This run uses the IHP SG13G2 PDK with a modified .lib file. The gates' delay, capacitance and power values were changed, so the results differ from those of the original IHP SG13G2. The other PDK files (.lef, .gds, wire RC) are unchanged.

$ cat src/rtl/dco_nco_gen2.sv
// Phase-accumulator DCO with a valid/ready code-update handshake, wrap-aligned
// (direct or slew-limited) code switching and a gated edge counter for self-test.
module dco_nco_gen2 #(
  parameter int ACC_W      = 8,
  parameter int CODE_W     = 8,
  parameter int OFFSET     = 1,
  parameter int STEP       = 4,
  parameter int RESET_CODE = 0,
  parameter int GATE_CYC   = 256,
  parameter int CNT_W      = 16
) (
  input  logic              clk,
  input  logic              rst_n,
  input  logic              ena,
  input  logic [CODE_W-1:0] code_in,
  input  logic              code_valid,
  output logic              code_ready,
  input  logic [1:0]        mode,
  output logic              dco_out,
  output logic [CODE_W-1:0] active_code,
  output logic [CNT_W-1:0]  meas_count,
  output logic              meas_valid
);

  localparam int             GATE_W    = (GATE_CYC > 1) ? $clog2(GATE_CYC) : 1;
  localparam logic [GATE_W-1:0] GATE_LAST = GATE_W'(GATE_CYC - 1);
  localparam logic [ACC_W:0] NYQ       = (ACC_W+1)'(1) << (ACC_W - 1);
  localparam logic [1:0]     MODE_SLEW   = 2'b01;
  localparam logic [1:0]     MODE_FREEZE = 2'b10;

  typedef enum logic [1:0] {
    S_IDLE = 2'b00,
    S_PEND = 2'b01,
    S_DONE = 2'b10
  } hs_state_t;

  hs_state_t           state, state_next;
  logic [ACC_W-1:0]    acc;
  logic [ACC_W:0]      inc;
  logic [ACC_W:0]      sum;
  logic                wrap_en;
  logic                rise;
  logic [CODE_W-1:0]   target;
  logic [CODE_W-1:0]   code_next;
  logic                apply;
  logic                reached;
  logic                accept;
  logic [GATE_W-1:0]   gate_cnt;
  logic [CNT_W-1:0]    edge_cnt;

  // Phase increment limited to half the accumulator range (Nyquist).
  function automatic logic [ACC_W:0] clamp_inc(input logic [CODE_W-1:0] code);
    logic [ACC_W:0] raw;
    raw = (ACC_W+1)'(code) + (ACC_W+1)'(OFFSET);
    return (raw > NYQ) ? NYQ : raw;
  endfunction

  function automatic logic [CODE_W-1:0] slew_next(input logic [CODE_W-1:0] cur,
                                                  input logic [CODE_W-1:0] tgt);
    int d;
    d = int'(tgt) - int'(cur);
    if (d > STEP)
      return CODE_W'(int'(cur) + STEP);
    else if (d < -STEP)
      return CODE_W'(int'(cur) - STEP);
    else
      return tgt;
  endfunction

  function automatic logic [CNT_W-1:0] sat_inc(input logic [CNT_W-1:0] c);
    return (&c) ? c : c + 1'b1;
  endfunction

  always_comb begin
    inc     = clamp_inc(active_code);
    sum     = {1'b0, acc} + inc;
    wrap_en = ena && sum[ACC_W];
    rise    = ena && !dco_out && sum[ACC_W-1];
  end

  // Codes only change on a wrap so the output never produces a runt pulse.
  always_comb begin
    apply     = (state == S_PEND) && wrap_en && (mode != MODE_FREEZE);
    code_next = (mode == MODE_SLEW) ? slew_next(active_code, target) : target;
    reached   = (code_next == target);
    accept    = code_valid && code_ready;
  end

  always_ff @(posedge clk) begin
    if (!rst_n)
      state <= S_IDLE;
    else
      state <= state_next;
  end

  always_comb begin
    state_next = state;
    case (state)
      S_IDLE:  if (accept) state_next = S_PEND;
      S_PEND:  if (apply && reached) state_next = S_DONE;
      S_DONE:  state_next = S_IDLE;
      default: state_next = S_IDLE;
    endcase
  end

  always_comb begin
    code_ready = (state == S_IDLE);
  end

  always_ff @(posedge clk) begin
    if (!rst_n) begin
      acc     <= '0;
      dco_out <= 1'b0;
    end else if (ena) begin
      acc     <= sum[ACC_W-1:0];
      dco_out <= sum[ACC_W-1];
    end
  end

  always_ff @(posedge clk) begin
    if (!rst_n)
      target <= '0;
    else if (accept)
      target <= code_in;
  end

  always_ff @(posedge clk) begin
    if (!rst_n)
      active_code <= CODE_W'(RESET_CODE);
    else if (apply)
      active_code <= code_next;
  end

  // Gate window: the rising edge landing on the last gate cycle still counts.
  always_ff @(posedge clk) begin
    if (!rst_n) begin
      gate_cnt   <= '0;
      edge_cnt   <= '0;
      meas_count <= '0;
      meas_valid <= 1'b0;
    end else if (!ena) begin
      meas_valid <= 1'b0;
    end else if (gate_cnt == GATE_LAST) begin
      gate_cnt   <= '0;
      edge_cnt   <= '0;
      meas_count <= rise ? sat_inc(edge_cnt) : edge_cnt;
      meas_valid <= 1'b1;
    end else begin
      gate_cnt   <= gate_cnt + 1'b1;
      if (rise)
        edge_cnt <= sat_inc(edge_cnt);
      meas_valid <= 1'b0;
    end
  end

endmodule

$ cat config.mk
export PLATFORM = ihp-sg13g2
export DESIGN_NAME = dco_nco_gen2
export DESIGN_NICKNAME = d
export VERILOG_FILES = /design/src/rtl/dco_nco_gen2.sv
export SDC_FILE = /design/constraint.sdc
export NUM_CORES = 1
export LEC_CHECK = 0
export BUFFER_PORTS_ARGS = -buffer_cell sg13g2_buf_2
export CORE_MARGIN = 24
export CORE_UTILIZATION = 60
export DETAILED_ROUTE_END_ITERATION = 6
export LIB_FILES = /design/modified/sg13g2_stdcell_typ_1p20V_25C.lib
export PLACE_DENSITY_LB_ADDON = 0.3
export SYNTH_ARGS = -nofsm -noshare
export SYNTH_HDL_FRONTEND = slang
export SYNTH_SLANG_ARGS = --single-unit
$ cat constraint.sdc
create_clock -name clk -period 2.93 [get_ports clk]
set_input_delay 0.4395 -clock clk [delete_from_list [all_inputs] [get_ports clk]]
set_output_delay 0.4395 -clock clk [all_outputs]
set_load 0.005 [all_outputs]
$ cat ihp-sg13g2_excerpts/config.mk
# Excerpt of ihp-sg13g2/config.mk
# The design's config.mk overrides what is set with ?=.
export DONT_USE_CELLS += \
sg13g2_lgcp_1 \
sg13g2_sighold \
sg13g2_slgcp_1 \
sg13g2_dfrbp_2
export IO_PLACER_V ?= Metal2
export IO_PLACER_H ?= Metal3
export CORE_MARGIN ?= 17.5
export PLACE_DENSITY ?= 0.65
export MIN_ROUTING_LAYER    ?= Metal2
export MAX_ROUTING_LAYER    ?= Metal5
$ cat ihp-sg13g2_excerpts/tech.lef
# Excerpt of ihp-sg13g2/lef/sg13g2_tech.lef
LAYER Metal2
  TYPE ROUTING ;
  DIRECTION VERTICAL ;
  PITCH 0.48 ;
  WIDTH 0.20 ;
END Metal2
LAYER Metal3
  TYPE ROUTING ;
  DIRECTION HORIZONTAL ;
  PITCH 0.42 ;
  WIDTH 0.20 ;
END Metal3
LAYER Metal4
  TYPE ROUTING ;
  DIRECTION VERTICAL ;
  PITCH 0.48 ;
  WIDTH 0.20 ;
END Metal4
LAYER Metal5
  TYPE ROUTING ;
  DIRECTION HORIZONTAL ;
  PITCH 0.42 ;
  WIDTH 0.20 ;
END Metal5
# Excerpt of ihp-sg13g2/lef/sg13g2_stdcell.lef
SITE CoreSite
  CLASS CORE ;
  SIZE 0.48 BY 3.78 ;
END CoreSite
$ cat ihp-sg13g2_excerpts/setRC.tcl
# Excerpt of ihp-sg13g2/setRC.tcl
# Resistance in kohm and capacitance in pF, per um of wire. Final timing uses extracted values instead.
set_layer_rc -layer Metal2 -resistance 2.53519E-03 -capacitance 1.69121E-04
set_layer_rc -layer Metal3 -resistance 1.54329E-03 -capacitance 1.82832E-04
set_layer_rc -layer Metal4 -resistance 6.31424E-04 -capacitance 1.66454E-04
set_layer_rc -layer Metal5 -resistance 6.84051E-04 -capacitance 8.57431E-05
set_wire_rc -signal -resistance 2.07259E-03 -capacitance 1.73072E-04
set_wire_rc -clock -resistance 2.48603E-03 -capacitance 1.44812E-04
$ cat ihp-sg13g2_excerpts/modified/cells.lib
/* modified .lib: these are not the original PDK's values */
/* An excerpt, not the whole library; the values are the modified ones that the flow read. It holds,
   for a selection of cell families, the type with the most total area after synthesis of run 1.
   Some cells of the worst setup path after layout of run 1 are included. Some of that path's arcs
   have their delay table, with only the index points near the path's slews and loads. Of an arc's
   conditions, only those that set its delay on the path are kept. Further tables are examples, with
   their first few index points only. Everything else is left out. */
/* /design/modified/sg13g2_stdcell_typ_1p20V_25C.lib (modified) */
library (sg13g2_stdcell_typ_1p20V_25C) {
  delay_model : table_lookup;
  capacitive_load_unit (1,pf);
  leakage_power_unit : "1pW";
  time_unit : "1ns";
  voltage_unit : "1V";
  nom_voltage : 1.2;
  power_lut_template (POWER_7x7ds1) {
    variable_1 : input_transition_time;
    variable_2 : total_output_net_capacitance;
  }
  lu_table_template (TIMING_DELAY_7x7ds1) {
    variable_1 : input_net_transition;
    variable_2 : total_output_net_capacitance;
  }
  power_lut_template (passive_POWER_7x1ds1) {
    variable_1 : input_transition_time;
  }
  cell (sg13g2_a21oi_1) {
    area : 9.072;
    cell_leakage_power : 60.6728;
    pin (Y) {
      direction : "output";
      function : "!((A1*A2)+B1)";
      internal_power () {
        related_pin : "B1";
        rise_power (POWER_7x7ds1) {
          index_1 ("0.0186, 0.0966");
          index_2 ("0.001, 0.0234, 0.039");
          values ( \
            "0.00277802, 0.0033323, 0.00328117", \
            "0.00270439, 0.00302401, 0.00308351" \
          );
        }
      }
    }
    pin (A1) {
      direction : "input";
      capacitance : 0.00286322;
      rise_capacitance : 0.00283662;
      fall_capacitance : 0.00288982;
    }
    pin (A2) {
      direction : "input";
      capacitance : 0.00289702;
      rise_capacitance : 0.00294103;
      fall_capacitance : 0.002853;
    }
    pin (B1) {
      direction : "input";
      capacitance : 0.00273438;
      rise_capacitance : 0.00280136;
      fall_capacitance : 0.0026674;
    }
  }
  cell (sg13g2_a21oi_2) {
    area : 14.5152;
    pin (Y) {
      direction : "output";
      function : "!((A1*A2)+B1)";
      timing () {
        related_pin : "A2";
        timing_sense : negative_unate;
        timing_type : combinational;
        cell_rise (TIMING_DELAY_7x7ds1) {
          index_1 ("0.0966, 0.174");
          index_2 ("0.001, 0.0468");
          values ( \
            "0.0479146, 0.133502", \
            "0.0576664, 0.150482" \
          );
        }
      }
    }
    pin (A1) {
      direction : "input";
      capacitance : 0.00552239;
      rise_capacitance : 0.0054702;
      fall_capacitance : 0.00557456;
    }
    pin (A2) {
      direction : "input";
      capacitance : 0.00577627;
      rise_capacitance : 0.00586279;
      fall_capacitance : 0.00568974;
    }
    pin (B1) {
      direction : "input";
      capacitance : 0.0053581;
      rise_capacitance : 0.00549257;
      fall_capacitance : 0.00522363;
    }
  }
  cell (sg13g2_and2_2) {
    area : 10.8864;
    pin (X) {
      direction : "output";
      function : "(A*B)";
      timing () {
        related_pin : "B";
        timing_sense : positive_unate;
        timing_type : combinational;
        cell_rise (TIMING_DELAY_7x7ds1) {
          index_1 ("0.0186, 0.0966, 0.174");
          index_2 ("0.001, 0.0468, 0.078");
          values ( \
            "0.0837902, 0.159291, 0.201999", \
            "0.116386, 0.192572, 0.235332", \
            "0.14027, 0.218158, 0.260966" \
          );
        }
      }
    }
    pin (A) {
      direction : "input";
      capacitance : 0.00266557;
      rise_capacitance : 0.00266977;
      fall_capacitance : 0.00266136;
    }
    pin (B) {
      direction : "input";
      capacitance : 0.00268088;
      rise_capacitance : 0.00274198;
      fall_capacitance : 0.00261978;
    }
  }
  cell (sg13g2_and3_1) {
    area : 12.7008;
    cell_leakage_power : 65.9979;
    pin (X) {
      direction : "output";
      function : "(A*B*C)";
    }
    pin (A) {
      direction : "input";
      capacitance : 0.00266251;
      rise_capacitance : 0.00265503;
      fall_capacitance : 0.00266997;
    }
    pin (B) {
      direction : "input";
      capacitance : 0.00264013;
      rise_capacitance : 0.00268436;
      fall_capacitance : 0.0025959;
    }
    pin (C) {
      direction : "input";
      capacitance : 0.0026486;
      rise_capacitance : 0.00270544;
      fall_capacitance : 0.00259177;
    }
  }
  cell (sg13g2_buf_1) {
    area : 7.2576;
    cell_leakage_power : 56.2617;
    pin (X) {
      direction : "output";
      function : "A";
      timing () {
        related_pin : "A";
        timing_sense : positive_unate;
        timing_type : combinational;
        cell_rise (TIMING_DELAY_7x7ds1) {
          index_1 ("0.0186, 0.0966, 0.174");
          index_2 ("0.001, 0.0234, 0.039, 0.0648");
          values ( \
            "0.0457248, 0.10609, 0.14618, 0.212353", \
            "0.0763364, 0.13729, 0.177445, 0.243515", \
            "0.095485, 0.157117, 0.197196, 0.263377" \
          );
        }
      }
    }
    pin (A) {
      direction : "input";
      capacitance : 0.00276134;
      rise_capacitance : 0.00279713;
      fall_capacitance : 0.00272554;
    }
  }
  cell (sg13g2_dfrbpq_1) {
    area : 48.9888;
    cell_leakage_power : 250.153;
    pin (Q) {
      direction : "output";
      function : "IQ";
      timing () {
        related_pin : "CLK";
        timing_sense : non_unate;
        timing_type : rising_edge;
        cell_rise (TIMING_DELAY_7x7ds1) {
          index_1 ("0.0186, 0.0966, 0.174");
          index_2 ("0.001, 0.0234, 0.039");
          values ( \
            "0.090661, 0.128502, 0.153626", \
            "0.112452, 0.150627, 0.175818", \
            "0.12734, 0.165445, 0.190629" \
          );
        }
      }
    }
    pin (CLK) {
      direction : "input";
      capacitance : 0.00299125;
      rise_capacitance : 0.0032069;
      fall_capacitance : 0.00273967;
      internal_power () {
        rise_power (passive_POWER_7x1ds1) {
          index_1 ("0.0186, 0.0966, 0.174");
          values ( \
            "0.0201052, 0.0194021, 0.0194502" \
          );
        }
      }
    }
    pin (D) {
      direction : "input";
      capacitance : 0.00153319;
      rise_capacitance : 0.00152229;
      fall_capacitance : 0.0015441;
    }
    pin (RESET_B) {
      direction : "input";
      capacitance : 0.00549359;
      rise_capacitance : 0.00550432;
      fall_capacitance : 0.00548465;
    }
    ff (IQ,IQN) {
      clear : "RESET_B'";
      clocked_on : "CLK";
      next_state : "D";
    }
  }
  cell (sg13g2_inv_1) {
    area : 5.4432;
    cell_leakage_power : 37.1719;
    pin (Y) {
      direction : "output";
      function : "!(A)";
      timing () {
        related_pin : "A";
        timing_sense : negative_unate;
        timing_type : combinational;
        cell_rise (TIMING_DELAY_7x7ds1) {
          index_1 ("0.0186, 0.0966, 0.174");
          index_2 ("0.001, 0.0234");
          values ( \
            "0.013984, 0.0577299", \
            "0.0270867, 0.0866177", \
            "0.0336323, 0.1095" \
          );
        }
      }
    }
    pin (A) {
      direction : "input";
      capacitance : 0.0029248;
      rise_capacitance : 0.00297758;
      fall_capacitance : 0.00287202;
    }
  }
  cell (sg13g2_mux2_1) {
    area : 18.144;
    cell_leakage_power : 162.584;
    pin (X) {
      direction : "output";
      function : "(!S*A0)+(S*A1)";
      timing () {
        related_pin : "S";
        timing_sense : positive_unate;
        timing_type : combinational;
        when : "(!A0 * A1)";
        cell_fall (TIMING_DELAY_7x7ds1) {
          index_1 ("0.0186, 0.0966, 0.174");
          index_2 ("0.001, 0.0234");
          values ( \
            "0.0887494, 0.142764", \
            "0.11375, 0.167952", \
            "0.131764, 0.187069" \
          );
        }
      }
    }
    pin (A0) {
      direction : "input";
      capacitance : 0.00347569;
      rise_capacitance : 0.00352876;
      fall_capacitance : 0.0034226;
    }
    pin (A1) {
      direction : "input";
      capacitance : 0.00360576;
      rise_capacitance : 0.00365862;
      fall_capacitance : 0.0035529;
    }
    pin (S) {
      direction : "input";
      capacitance : 0.00631289;
      rise_capacitance : 0.00637074;
      fall_capacitance : 0.00625504;
    }
  }
  cell (sg13g2_nand2_1) {
    area : 7.2576;
    cell_leakage_power : 70.6837;
    pin (Y) {
      direction : "output";
      function : "!(A*B)";
    }
    pin (A) {
      direction : "input";
      capacitance : 0.00372285;
      rise_capacitance : 0.00377666;
      fall_capacitance : 0.00366904;
    }
    pin (B) {
      direction : "input";
      capacitance : 0.00384177;
      rise_capacitance : 0.00399388;
      fall_capacitance : 0.00368966;
    }
  }
  cell (sg13g2_nand3_1) {
    area : 9.072;
    pin (Y) {
      direction : "output";
      function : "!(A*B*C)";
      timing () {
        related_pin : "C";
        timing_sense : negative_unate;
        timing_type : combinational;
        cell_fall (TIMING_DELAY_7x7ds1) {
          index_1 ("0.0966, 0.174");
          index_2 ("0.001, 0.0234");
          values ( \
            "0.0489068, 0.13202", \
            "0.0589345, 0.147608" \
          );
        }
      }
    }
    pin (A) {
      direction : "input";
      capacitance : 0.0037149;
      rise_capacitance : 0.0037613;
      fall_capacitance : 0.0036685;
    }
    pin (B) {
      direction : "input";
      capacitance : 0.00388224;
      rise_capacitance : 0.00401823;
      fall_capacitance : 0.00374625;
    }
    pin (C) {
      direction : "input";
      capacitance : 0.00384313;
      rise_capacitance : 0.00399932;
      fall_capacitance : 0.00368694;
    }
  }
  cell (sg13g2_nor2_1) {
    area : 7.2576;
    cell_leakage_power : 64.6803;
    pin (Y) {
      direction : "output";
      function : "!(A+B)";
    }
    pin (A) {
      direction : "input";
      capacitance : 0.00307109;
      rise_capacitance : 0.0030423;
      fall_capacitance : 0.00309987;
    }
    pin (B) {
      direction : "input";
      capacitance : 0.00294825;
      rise_capacitance : 0.0030227;
      fall_capacitance : 0.00287379;
    }
  }
  cell (sg13g2_nor3_1) {
    area : 9.072;
    pin (Y) {
      direction : "output";
      function : "!(A+B+C)";
      timing () {
        related_pin : "B";
        timing_sense : negative_unate;
        timing_type : combinational;
        cell_rise (TIMING_DELAY_7x7ds1) {
          index_1 ("0.0186, 0.0966, 0.174");
          index_2 ("0.001, 0.0234");
          values ( \
            "0.0606295, 0.22964", \
            "0.0820105, 0.25406", \
            "0.0955595, 0.276363" \
          );
        }
      }
    }
    pin (A) {
      direction : "input";
      capacitance : 0.00304109;
      rise_capacitance : 0.00299983;
      fall_capacitance : 0.00308234;
    }
    pin (B) {
      direction : "input";
      capacitance : 0.00305248;
      rise_capacitance : 0.00304278;
      fall_capacitance : 0.0030622;
    }
    pin (C) {
      direction : "input";
      capacitance : 0.00292775;
      rise_capacitance : 0.00300594;
      fall_capacitance : 0.00284955;
    }
  }
  cell (sg13g2_o21ai_1) {
    area : 9.072;
    cell_leakage_power : 119.042;
    pin (Y) {
      direction : "output";
      function : "!((A1+A2)*B1)";
      timing () {
        related_pin : "A1";
        timing_sense : negative_unate;
        timing_type : combinational;
        cell_fall (TIMING_DELAY_7x7ds1) {
          index_1 ("0.0966, 0.174, 0.3294");
          index_2 ("0.001, 0.0234");
          values ( \
            "0.065891, 0.158899", \
            "0.0808974, 0.185668", \
            "0.100323, 0.229094" \
          );
        }
      }
      internal_power () {
        related_pin : "B1";
        rise_power (POWER_7x7ds1) {
          index_1 ("0.0186, 0.0966, 0.174");
          index_2 ("0.001, 0.0234");
          values ( \
            "0.00245112, 0.00319442", \
            "0.00222914, 0.00285281", \
            "0.00244375, 0.00264344" \
          );
        }
      }
    }
    pin (A1) {
      direction : "input";
      capacitance : 0.00431558;
      rise_capacitance : 0.00443415;
      fall_capacitance : 0.00419702;
    }
    pin (A2) {
      direction : "input";
      capacitance : 0.00427597;
      rise_capacitance : 0.00451525;
      fall_capacitance : 0.00403668;
    }
    pin (B1) {
      direction : "input";
      capacitance : 0.00410833;
      rise_capacitance : 0.00422351;
      fall_capacitance : 0.00399314;
    }
  }
  cell (sg13g2_or3_1) {
    area : 12.7008;
    cell_leakage_power : 81.6884;
    pin (X) {
      direction : "output";
      function : "(A+B+C)";
      timing () {
        related_pin : "A";
        timing_sense : positive_unate;
        timing_type : combinational;
        cell_rise (TIMING_DELAY_7x7ds1) {
          index_1 ("0.0186, 0.0966, 0.174");
          index_2 ("0.001, 0.0234, 0.039");
          values ( \
            "0.0522907, 0.10708, 0.142485", \
            "0.085408, 0.140516, 0.175889", \
            "0.107924, 0.163916, 0.199258" \
          );
        }
      }
    }
    pin (A) {
      direction : "input";
      capacitance : 0.00256829;
      rise_capacitance : 0.00257876;
      fall_capacitance : 0.00255782;
    }
    pin (B) {
      direction : "input";
      capacitance : 0.00250235;
      rise_capacitance : 0.00253874;
      fall_capacitance : 0.00246597;
    }
    pin (C) {
      direction : "input";
      capacitance : 0.00237905;
      rise_capacitance : 0.0024744;
      fall_capacitance : 0.00228371;
    }
  }
  cell (sg13g2_tiehi) {
    area : 7.2576;
    cell_leakage_power : 47.6142;
    pin (L_HI) {
      direction : "output";
      function : "1";
    }
  }
  cell (sg13g2_xnor2_1) {
    area : 14.5152;
    cell_leakage_power : 134.389;
    pin (Y) {
      direction : "output";
      function : "!(A^B)";
      timing () {
        related_pin : "A";
        timing_sense : non_unate;
        timing_type : combinational;
        cell_rise (TIMING_DELAY_7x7ds1) {
          index_1 ("0.0186, 0.0966, 0.174");
          index_2 ("0.001, 0.0234, 0.039");
          values ( \
            "0.0331816, 0.113713, 0.168572", \
            "0.0499821, 0.133336, 0.188416", \
            "0.0604188, 0.150284, 0.20584" \
          );
        }
      }
    }
    pin (A) {
      direction : "input";
      capacitance : 0.00680237;
      rise_capacitance : 0.00684253;
      fall_capacitance : 0.00676221;
    }
    pin (B) {
      direction : "input";
      capacitance : 0.00615686;
      rise_capacitance : 0.00618263;
      fall_capacitance : 0.00613108;
    }
  }
}
Results with the modified .lib:
Use of the excerpt's cells after synthesis of run 1
Cells by type: dfrbpq_1 (count 67, area of all instances 3282.2 um2); o21ai_1 (count 63, area of all instances 571.5 um2); a21oi_1 (count 53, area of all instances 480.8 um2); nor2_1 (count 65, area of all instances 471.7 um2); nand2_1 (count 59, area of all instances 428.2 um2); nand3_1 (count 37, area of all instances 335.7 um2); nor3_1 (count 34, area of all instances 308.4 um2); buf_1 (count 39, area of all instances 283.0 um2); xnor2_1 (count 16, area of all instances 232.2 um2); mux2_1 (count 12, area of all instances 217.7 um2); inv_1 (count 31, area of all instances 168.7 um2); and3_1 (count 12, area of all instances 152.4 um2); or3_1 (count 5, area of all instances 63.5 um2); a21oi_2 (count 2, area of all instances 29.0 um2); and2_2 (count 1, area of all instances 10.9 um2); tiehi (count 1, area of all instances 7.3 um2); other types (20) (count 155, area of all instances 1839.3 um2); all cells (count 652, area of all instances 8882.8 um2).

Slew, load and delay along the final worst setup path of run 1
Loads are pin plus wire capacitance. Wire resistance can move a delay away from a plain table lookup.

Kind: register to register. Clock arrival at the launching flip-flop: 0.3308 ns.

Arcs: dfrbpq_1 (timing arc CLK -> Q, transitions rise -> rise, input wire delay 0.0000 ns, slew at the input 0.0332 ns, output load 0.0193 pF, arc delay 0.1257 ns, arrival at the output 0.4564 ns); buf_1 (timing arc A -> X, transitions rise -> rise, input wire delay 0.0000 ns, slew at the input 0.0498 ns, output load 0.0333 pF, arc delay 0.1439 ns, arrival at the output 0.6004 ns); buf_1 (timing arc A -> X, transitions rise -> rise, input wire delay 0.0002 ns, slew at the input 0.1301 ns, output load 0.0428 pF, arc delay 0.1955 ns, arrival at the output 0.7960 ns); nand3_1 (timing arc C -> Y, transitions rise -> fall, input wire delay 0.0006 ns, slew at the input 0.1653 ns, output load 0.0197 pF, arc delay 0.1313 ns, arrival at the output 0.9280 ns); mux2_1 (timing arc S -> X, transitions fall -> fall, input wire delay 0.0002 ns, slew at the input 0.1150 ns, output load 0.0150 pF, arc delay 0.1518 ns, arrival at the output 1.0800 ns); nor3_1 (timing arc A -> Y, transitions fall -> rise, input wire delay 0.0002 ns, slew at the input 0.0570 ns, output load 0.0046 pF, arc delay 0.1034 ns, arrival at the output 1.1835 ns); nor3_1 (timing arc A -> Y, transitions rise -> fall, input wire delay 0.0000 ns, slew at the input 0.0875 ns, output load 0.0085 pF, arc delay 0.0655 ns, arrival at the output 1.2490 ns); a221oi_1 (timing arc B1 -> Y, transitions fall -> rise, input wire delay 0.0001 ns, slew at the input 0.0439 ns, output load 0.0222 pF, arc delay 0.1795 ns, arrival at the output 1.4286 ns); o21ai_1 (timing arc A1 -> Y, transitions rise -> fall, input wire delay 0.0004 ns, slew at the input 0.2018 ns, output load 0.0167 pF, arc delay 0.1606 ns, arrival at the output 1.5896 ns); a21oi_2 (timing arc A2 -> Y, transitions fall -> rise, input wire delay 0.0002 ns, slew at the input 0.1184 ns, output load 0.0178 pF, arc delay 0.0827 ns, arrival at the output 1.6725 ns); and2_2 (timing arc B -> X, transitions rise -> rise, input wire delay 0.0002 ns, slew at the input 0.0622 ns, output load 0.0126 pF, arc delay 0.1212 ns, arrival at the output 1.7940 ns); buf_1 (timing arc A -> X, transitions rise -> rise, input wire delay 0.0001 ns, slew at the input 0.0430 ns, output load 0.0392 pF, arc delay 0.1562 ns, arrival at the output 1.9503 ns); buf_1 (timing arc A -> X, transitions rise -> rise, input wire delay 0.0007 ns, slew at the input 0.1517 ns, output load 0.0367 pF, arc delay 0.1854 ns, arrival at the output 2.1364 ns); and2_1 (timing arc A -> X, transitions rise -> rise, input wire delay 0.0003 ns, slew at the input 0.1429 ns, output load 0.0123 pF, arc delay 0.1420 ns, arrival at the output 2.2788 ns); nor3_1 (timing arc C -> Y, transitions rise -> fall, input wire delay 0.0001 ns, slew at the input 0.0614 ns, output load 0.0045 pF, arc delay 0.0394 ns, arrival at the output 2.3182 ns); nor3_1 (timing arc B -> Y, transitions fall -> rise, input wire delay 0.0000 ns, slew at the input 0.0472 ns, output load 0.0028 pF, arc delay 0.0823 ns, arrival at the output 2.4006 ns).

Arrival: 2.4006 ns. Required time: 3.1842 ns. Path slack: 0.7837 ns.

Results with the modified .lib:
==> results of run 1 <==
kinds of logic (layout without fill, tap and decap cells):
family                    Yosys count  count (layout)  synth area share (%)
and+or+nand+nor                   310             310                  31.4
AOI/OAI and AO/OA                 150             150                  16.7
buffers and inverters              87             140                  8.31
DFF                                67              67                  37.0
xor gates and xnor gates           25              25                  4.09
muxes                              12              12                  2.45
other                               1              67                0.0817
placed cells by master (no fill, tap or decap), drive strengths merged, types with 12 or more instances in the layout:
cell type and instances:
nor3 34, nor2 66, inv 31, tiehi 67
nand4 18, xnor2 16, buf 109, nand2b 19
mux2 12, nand3 37, and3 12, a21oi 55
nand2 59, a22oi 14, dfrbpq 67, and2 17
o21ai 63, nor2b 13
critical path: stages, from the launching register on:
cell and delay [ns]:
dfrbpq_1 0.13, buf_1 0.14, buf_1 0.20, nand3_1 0.13
mux2_1 0.15, nor3_1 0.10, nor3_1 0.07, a221oi_1 0.18
o21ai_1 0.16, a21oi_2 0.08, and2_2 0.12, buf_1 0.16
buf_1 0.19, and2_1 0.14, nor3_1 0.04, nor3_1 0.08
worst max-delay path by stage:
stage,startpoint,end,depth (start not counted)
finish,active_code[2],meas_count[11],15
global placement,active_code[2],edge_cnt[12],15
CTS,active_code[2],edge_cnt[12],15
global route,active_code[2],meas_count[11],15
floorplan,active_code[1],meas_count[14],17
detailed placement,active_code[2],meas_count[11],15
stage by stage:
| stage | cells | power, mW | setup slack (ns) | hold slack [ns] | cell area (um^2) |
|---|---|---|---|---|---|
| 6_report | 771 | 3.50 | 0.784 | 0.166 | 9950 |
| 5_1_grt | 771 | 3.57 | 0.596 | 0.181 | 9950 |
| 4_1_cts | 771 | 3.51 | 0.824 | 0.172 | 9950 |
| 2_1_floorplan | 718 | 2.41 | 1.17 | 0.150 | 9360 |
| 3_3_place_gp | 741 | 2.44 | 0.921 | 0.163 | 9440 |
| 3_5_place_dp | 741 | 2.44 | 0.842 | 0.166 | 9440 |
power by group:
group / switching, mW / total, mW / internal, mW
Clock: 0.306 / 1.08 / 0.775
Combinational: 0.0763 / 0.131 / 0.0550
Sequential: 0.0103 / 2.29 / 2.28
per-layer routing:
| metal | GRT usage, % | up-vias | wire (um) |
|---|---|---|---|
| Metal2 | 24.0 | 2231 | 9780 |
| Metal4 | 0.141 | 0 | 1100 |
| Metal5 | 0 | - | 0 |
| Metal3 | 11.6 | 225 | 6870 |
| Metal1 | - | 2483 | - |
flip-flops by register name, summed over array words and instances (netlist names):
register and count:
acc 7, active_code 8, dco_out 1, edge_cnt 16, gate_cnt 8, meas_count 16
meas_valid 1, state 2, target 8
area by class of cell:
cell class	count	area share, %
sequential	67	33.0
inverter	31	1.70
multi-input combinational	497	48.8
timing repair buffer	79	6.49
clock buffer	30	5.12
tie	67	4.89
==> results.json, run 1 <==
{
  "outcome": "complete, but fails checks",
  "violations": "max-fanout violations",
  "final_antenna_net_count": 0,
  "synth_top_cell_area_share_pct": 37.0,
  "worstReg2RegStart": "active_code[2]",
  "clk_pin_slew_worst_paths_ns": 0.03,
  "finalHoldViolations": 0,
  "routabilityCongestion": 0.510,
  "setup.worst_path.class": "reg2reg",
  "fmax_ghz": 0.466,
  "fin_util_pct": 69.9,
  "track_usage_pct": 8.57,
  "htree_levels": 4,
  "overflow": 0,
  "vias_per_cell": 6.41,
  "drive_gt1_share_pct": 9.86,
  "core_area_mm2": 0.0142,
  "holdPathEnd": "state[0]",
  "finalSetupTns_ns": 0,
  "grt_pass1_vias": 4656,
  "die_h_um": 170,
  "ctsResizeCount": 0,
  "yosysMostFrequentCell": "dfrbpq_1",
  "syn_to_final_growth_pct": 12.0,
  "antenna_cells": 0,
  "max_cap_violations": 0,
  "r2r_slack_ns": 0.78,
  "reg2reg_to": "meas_count[11]",
  "fin_nets": 774,
  "cts_inserted_buffers": 17,
  "power_density_mw_per_mm2": 352,
  "start_util_pct": 62.4,
  "first_pass_iters": 5,
  "cp-end-kind": "register",
  "syn_inst": 652,
  "vias": 4939,
  "clock_latency_ns": 0.33,
  "clockRootBuffer": "buf_4",
  "hold_depth": 1,
  "cts_setup_buffers": 0,
  "rsz0062_at_grt": "no",
  "row_count": 31,
  "setup_viol": 0,
  "tritoncts": "built",
  "startpoint_type": "register",
  "cts.sinks": 67,
  "yosys_warnings": 1,
  "min_path_type": "reg2reg",
  "period_needed_ns": 2.15,
  "tightest_slew_ns": 0.357,
  "reg2reg_depth": 15,
  "critPathArrivalTime_ns": 2.40,
  "crit_required_ns": 3.18,
  "drv_fanout": 1,
  "tap_cells": 0,
  "postCtsHoldBufs": 0,
  "die-area_mm2": 0.0288,
  "drt_iter0_drc": 415,
  "avgSynthCellArea_um2": 13.6,
  "io_pins": 41,
  "synth.largest_area_cell": "dfrbpq_1",
  "regArea_mm2": 0.00328,
  "remaining_drc_errors": 0,
  "yosysSeqAreaShare_pct": 37.0,
  "leakagePower_nw": 230,
  "synth.cell_area_mm2": 0.00888,
  "grt_antenna_before_repair": 0,
  "clockBufferDepth": 2,
  "ys.flop_type": "dfrbpq_1",
  "skew_ns": 0.00721,
  "slew_violations": 0,
  "multi_input_area_mm2": 0.00486,
  "grt_pass1_wl_mm": 29.1,
  "ir_drop_v": 0.00389,
  "die_x_um": 170,
  "io_buffer_count": 40,
  "fillers": 736,
  "ys_types": 36,
  "hp-start": "state[1]",
  "yosys-top-cells-area": "dfrbpq_1, o21ai_1, a21oi_1",
  "grt_max_degree": 17,
  "dp_hpwl_mm": 13.9,
  "totalWireLength_mm": 17.7,
  "wl_per_cell_um": 23.0,
  "yosys-top-cells-count": "dfrbpq_1, nor2_1, o21ai_1",
  "min_period_over_period_pct": 73.3,
  "ys_ff_latch": 67,
  "relSlewSlack_pct": 85.8,
  "cp_max_fo": 8
}
(Power assumes the default switching activity.)
==> run 2, diff against run 1 <==
Settings changed: ABC_AREA set to 1.
Clock period 2.93 ns to 2 ns, I/O delays scaled along.
Results with the modified .lib:
==> run 2 against run 1 <==
Net effect:
- non-clock buffer count down 16
- routed wire length down 24%
- utilization up 4.3 points
- critical path type unchanged
- power up 49%
- area after synthesis down 16%
- first-iteration DRC count down 26%
- die area down 12%
- critical path depth up 7
- the run still ends with max-fanout violations unresolved
- hold slack worse by 0.058 ns
- sequential power up 48%
- largest cell class unchanged
- setup slack worse by 0.47 ns
==> results.json, run 2 <==
{
  "layout_common_cells": "nand2_1, inv_1, dfrbpq_1, tiehi, a21oi_1",
  "dpl_cell_area_mm2": 0.00824,
  "fmax_ghz": 0.594,
  "row_count": 28,
  "totalWireLength_mm": 13.6,
  "grt_pass1_wl_mm": 22.5,
  "power_mw": 5.20,
  "critPathArrivalTime_ns": 1.94,
  "critPathSlowestCell": "buf_1",
  "tightest_slew_ns": 0.315,
  "vias_per_cell": 5.47,
  "finalHoldViolations": 0,
  "cp-end-kind": "register",
  "routabilityCongestion": 0.479,
  "tap_cells": 0,
  "drive_gt1_share_pct": 15.7,
  "antenna_cells": 0,
  "violations": "max-fanout violations",
  "syn_to_final_growth_pct": 17.2,
  "finalSetupTns_ns": 0,
  "final_antenna_net_count": 0,
  "cts.sinks": 67,
  "wl_per_cell_um": 19.7,
  "period_needed_ns": 1.68,
  "start_util_pct": 63.3,
  "cp_common_cell": "nand2_2",
  "startpoint_type": "register",
  "synth_top_cell_area_share_pct": 44.0,
  "yosysMostFrequentCell": "nand2_1",
  "ys_ff_latch": 67,
  "grt_max_degree": 17,
  "htree_levels": 4,
  "ir_drop_v": 0.00887,
  "setup.worst_path.class": "reg2reg",
  "vias": 3776,
  "cts_inserted_buffers": 17,
  "io_pins": 41,
  "grt_antenna_before_repair": 0,
  "drv_fanout": 1,
  "clock_latency_ns": 0.33,
  "ctsResizeCount": 0,
  "min_period_over_period_pct": 84.1,
  "yosys-top-cells-count": "nand2_1, inv_1, dfrbpq_1",
  "drt_iter0_drc": 308,
  "avgSynthCellArea_um2": 13.5,
  "clockBufferDepth": 2,
  "yosys-top-cells-area": "dfrbpq_1, nand2_1, a21oi_1",
  "tritoncts": "built",
  "setup_viol": 0,
  "grt_pass1_vias": 3770,
  "core_area_mm2": 0.0118,
  "yosys_warnings": 1,
  "ys_types": 29,
  "fin_nets": 693,
  "outcome": "complete, but fails checks",
  "dp_hpwl_mm": 10.6,
  "mostFrequentLayoutCell": "nand2_1",
  "slew_violations": 0,
  "clk_pin_slew_worst_paths_ns": 0.03,
  "rsz0062_at_grt": "no",
  "remaining_drc_errors": 0,
  "track_usage_pct": 7.47,
  "worstPathCellList": "nand2_2 -> inv_1 -> nand2_1 -> nand2b_1 -> nand3_1 -> xnor2_1 -> nand2_1 -> nand2_2 -> nand2_1 -> nand2_2 -> nand2_2 -> nand2_2 -> nand2_2 -> nand3_1 -> a21oi_2 -> nand4_1 -> nor2_2 -> nand3_1 -> buf_1 -> nand2_2 -> nand2_1 -> o21ai_1",
  "io_buffer_count": 40,
  "slowest_delay_ns": 0.24,
  "cp_max_fo": 8,
  "relSlewSlack_pct": 87.4,
  "leakagePower_nw": 172,
  "overflow": 0,
  "largest_registers": "edge_cnt x16, meas_count x16",
  "clockRootBuffer": "buf_4",
  "critical-path-top-delay-family": "simple AND/OR/NAND/NOR gates",
  "skew_ns": 0.00427,
  "crit_required_ns": 2.25,
  "synth.largest_area_cell": "dfrbpq_1",
  "yosysSeqAreaShare_pct": 44.0,
  "fin_area_mm2": 0.00875,
  "die-area_mm2": 0.0254,
  "die_x_um": 160,
  "syn_inst": 553,
  "first_pass_iters": 4,
  "path_buf_inv": 2,
  "min_path_type": "in2reg",
  "postCtsHoldBufs": 0,
  "cts_setup_buffers": 0,
  "max_cap_violations": 0,
  "synth.cell_area_mm2": 0.00746,
  "die_h_um": 160,
  "ys.flop_type": "dfrbpq_1",
  "power_density_mw_per_mm2": 595
}
## run 2: cell count changes in the layout (fill, tap and decap cells not counted), sizes merged, moves of 9 or more
cell,previous run,this run
nand2,59,145
and2,17,0
inv,31,82
mux2,12,0
buf,109,93
nor3,34,8
a21oi,55,64
a22oi,14,3
nor2,66,22
o21ai,63,46
a221oi,11,1
and3,12,1
nand4,18,6
## run 2: worst register-to-register path, stage delays in order (launching register included)
cell	delay, ns
dfrbpq_1	0.16
nand2_2	0.06
inv_1	0.04
nand2_1	0.06
nand2b_1	0.04
nand3_1	0.08
xnor2_1	0.10
nand2_1	0.04
nand2_2	0.03
nand2_1	0.03
nand2_2	0.04
nand2_2	0.02
nand2_2	0.03
nand2_2	0.02
nand3_1	0.07
a21oi_2	0.09
nand4_1	0.13
nor2_2	0.09
nand3_1	0.12
buf_1	0.24
nand2_2	0.05
nand2_1	0.04
o21ai_1	0.04
## run 2: power by group
group	internal (mW)	total, mW	switching [mW]
clock	1.14	1.57	0.433
combinational	0.103	0.255	0.152
sequential	3.36	3.38	0.0193
total	4.60	5.20	0.604
## run 2: cells by family after synthesis
kind of cell              count (synthesis)  share of synthesized area (%)
DFF                                      67                           44.0
other                                     1                         0.0973
xor gates and xnor gates                 30                           5.84
and+or+nand+nor                         237                           26.5
AOI/OAI and AO/OA                       114                           14.3
buffers and inverters                   104                           9.26
## run 2: layout make-up
class / instances / area, um^2
flip-flops and latches: 67 / 3280
inverters: 82 / 455
fillers: 556 / 3040
multi-input cells: 381 / 3480
repair buffers: 63 / 530
clock buffers: 30 / 510
tie cells: 67 / 486
## run 2: worst paths after layout
kind,to,cells after the start,slack (ns),startpoint
worst min register to register,meas_count[8],2,0.17,meas_count[8]
worst max register to register,meas_count[7],22,0.32,active_code[0]
worst min-delay path,gate_cnt[1],3,0.11,rst_n
worst max-delay path,meas_count[7],22,0.32,active_code[0]
## run 2: through the flow
| step | hold WS [ns] | cells | setup WS, ns | util (%) |
|---|---|---|---|---|
| floorplan | 0.157 | 619 | 0.743 | - |
| global placement | 0.162 | 660 | 0.488 | 69.9 |
| detailed placement | 0.166 | 660 | 0.370 | 69.9 |
| CTS | 0.0954 | 690 | 0.346 | 74.2 |
| global route | 0.0800 | 690 | 0.173 | 74.2 |
| finish | 0.108 | 690 | 0.317 | 74.2 |
## run 2: routing by layer
| metal | global-route usage [%] | routed length (um) | up-vias | part of all wire, % |
|---|---|---|---|---|
| Metal5 | 0 | 13 | - | 0.096 |
| Metal2 | 19.3 | 7200 | 1645 | 53 |
| Metal4 | 0.122 | 557 | 4 | 4.1 |
| Metal1 | - | - | 2001 | - |
| Metal3 | 11.3 | 5800 | 126 | 43 |
==> run 3, diff against run 2 <==
Clock period 2 ns to 1.6 ns, I/O delays scaled along.
Results with the modified .lib:
==> run 3 against run 2 <==
Net effect:
- the run still ends with max-fanout violations unresolved
- cell area increased by 0.21%
- register-to-register slack lost 0.16 ns
- largest power group unchanged
- clock power increased by 24%
- setup slack got worse by 0.16 ns
- critical path type unchanged
- critical endpoint is now edge_cnt[6]
- final cell count up 0.14%
==> results.json, run 3 (synthesized netlist as in run 2, its figures left out) <==
{
  "antenna_cells": 0,
  "power_frac_seq_pct": 65.0,
  "dp_hpwl_mm": 10.3,
  "finalHoldViolations": 0,
  "use_metal4_pct": 0,
  "period_needed_ns": 1.45,
  "overflow": 0,
  "outcome": "complete, but fails checks",
  "postCtsHoldBufs": 0,
  "slew_violations": 0,
  "track_usage_pct": 7.31,
  "totalWireLength_mm": 13.1,
  "row_count": 28,
  "tightest_slew_ns": 0.331,
  "final_antenna_net_count": 0,
  "min_path_type": "in2reg",
  "combPwrFrac_pct": 4.9,
  "multi_input_area_mm2": 0.00348,
  "worstPathCellList": "nand2_2 -> inv_1 -> nand2_1 -> nand2b_1 -> nand3_1 -> xnor2_1 -> nand2_1 -> nand2_2 -> nand2_1 -> nand2_2 -> nand2_2 -> nand2_2 -> nand2_2 -> nand3_1 -> a21oi_2 -> nand4_1 -> nor2_2 -> nand3_1 -> buf_4 -> nand2_2 -> nand2_1 -> a21oi_1",
  "grt_pass1_vias": 3798,
  "vias": 3700,
  "grtUsagemetal2_pct": 18.9,
  "drv_fanout": 1,
  "relSlewSlack_pct": 86.8,
  "cts_inserted_buffers": 17,
  "ir_drop_v": 0.00996,
  "leakagePower_nw": 172,
  "reg2reg_to": "edge_cnt[6]",
  "netSwitchingFraction_pct": 11.5,
  "grt_max_degree": 17,
  "core_area_mm2": 0.0118,
  "fin_nets": 694,
  "holdPathEnd": "target[4]",
  "clockRootBuffer": "buf_4",
  "clk_pin_slew_worst_paths_ns": 0.03,
  "metal3_usage_pct": 11.2,
  "cp-end-kind": "register",
  "p_switching_mw": 0.748,
  "first_pass_iters": 4,
  "setup_viol": 0,
  "finalSetupTns_ns": 0,
  "critPathArrivalTime_ns": 1.70,
  "fillers": 549,
  "crit_required_ns": 1.85,
  "min_period_over_period_pct": 90.4,
  "layout_common_cells": "nand2_1, inv_1, dfrbpq_1, tiehi, a21oi_1",
  "grt.busiest_layer": "Metal2",
  "remaining_drc_errors": 0,
  "start_util_pct": 63.3,
  "worstReg2RegStart": "active_code[1]",
  "mostFrequentLayoutCell": "nand2_1",
  "fmax_ghz": 0.691,
  "die-area_mm2": 0.0254,
  "vias_per_cell": 5.35,
  "grt_pass1_wl_mm": 22.1,
  "regArea_mm2": 0.00328,
  "tritoncts": "built",
  "io_pins": 41,
  "tap_cells": 0,
  "drive_gt1_share_pct": 16.1,
  "clock_latency_ns": 0.33,
  "hold_depth": 3,
  "hold_slack_ns": 0.0724,
  "setup.worst_path.class": "reg2reg",
  "rsz0062_at_grt": "no",
  "power_density_mw_per_mm2": 741,
  "skew_ns": 0.00418,
  "drt_iter0_drc": 259,
  "cp_max_fo": 8,
  "wl_per_cell_um": 18.9,
  "startpoint_type": "register",
  "htree_levels": 4,
  "largest_registers": "edge_cnt x16, meas_count x16",
  "hp-start": "code_in[4]",
  "internal-power_mw": 5.75,
  "cts.sinks": 67,
  "die_x_um": 160,
  "die_h_um": 160,
  "clockBufferDepth": 2,
  "syn_to_final_growth_pct": 17.4,
  "io_buffer_count": 40,
  "p_clk_share_pct": 30.1,
  "critPathSlowestCell": "dfrbpq_1",
  "r2r_slack_ns": 0.15,
  "routabilityCongestion": 0.479,
  "reg2reg_depth": 22,
  "max_cap_violations": 0,
  "grt_antenna_before_repair": 0,
  "violations": "max-fanout violations",
  "slowest_delay_ns": 0.15,
  "cp_common_cell": "nand2_2"
}
-- run 3: final cells by class --
cell class                 instances  area share [%]
multi-input combinational        381            39.7
tie                               67            5.55
timing repair buffer              64            6.25
inverter                          82            5.20
sequential                        67            37.5
clock buffer                      30            5.82
-- run 3: power by group through the flow --
stage | Clock (mW) | Sequential, mW | Combinational [mW]
after detailed placement | 0 | 4.26 | 0.311
after floorplan | 0 | 4.26 | 0.244
final | 1.95 | 4.23 | 0.317
after global routing | 2.06 | 4.23 | 0.354
after CTS | 1.98 | 4.22 | 0.313
after global placement | 0 | 4.26 | 0.300
-- run 3: repair_timing --
item                                    CTS  global route
endpoints found under the setup margin    0            16
setup buffers                             0             1
gates resized for setup                   0             1
-- run 3: critical path: cells and delay by family (launching register included) --
kind,cells,cell delay [ns]
compound gates,2,0.14
flops,1,0.15
xor+xnor,1,0.08
simple gates,17,0.83
buf+inv,2,0.18
-- run 3: metrics by stage --
stage / total power [mW] / instance area, um^2 / utilization, % / worst slack [ns] / std cells
3_3_place_gp: 4.56 / 8240 / 70.0 / 0.217 / 660
2_1_floorplan: 4.50 / 7940 / - / 0.343 / 619
3_5_place_dp: 4.58 / 8240 / 70.0 / 0.144 / 660
5_1_grt: 6.64 / 8760 / 74.4 / 0.0232 / 691
4_1_cts: 6.52 / 8750 / 74.3 / 0.123 / 690
6_report: 6.50 / 8760 / 74.4 / 0.154 / 691
-- run 3: how the worst max path moves through the flow --
| stage | startpoint | to | cells past startpoint |
|---|---|---|---|
| 2_1_floorplan | active_code[2] | meas_count[15] | 24 |
| 3_3_place_gp | active_code[0] | edge_cnt[9] | 24 |
| 3_5_place_dp | active_code[2] | meas_count[7] | 22 |
| 4_1_cts | active_code[1] | meas_count[7] | 22 |
| 5_1_grt | active_code[1] | meas_count[4] | 22 |
| 6_report | active_code[1] | edge_cnt[6] | 22 |
-- run 3: per-layer routing --
metal | vias up | wire length (um)
Metal2 | 1602 | 6950
Metal1 | 2015 | -
Metal5 | - | 29
Metal3 | 81 | 5600
Metal4 | 2 | 484
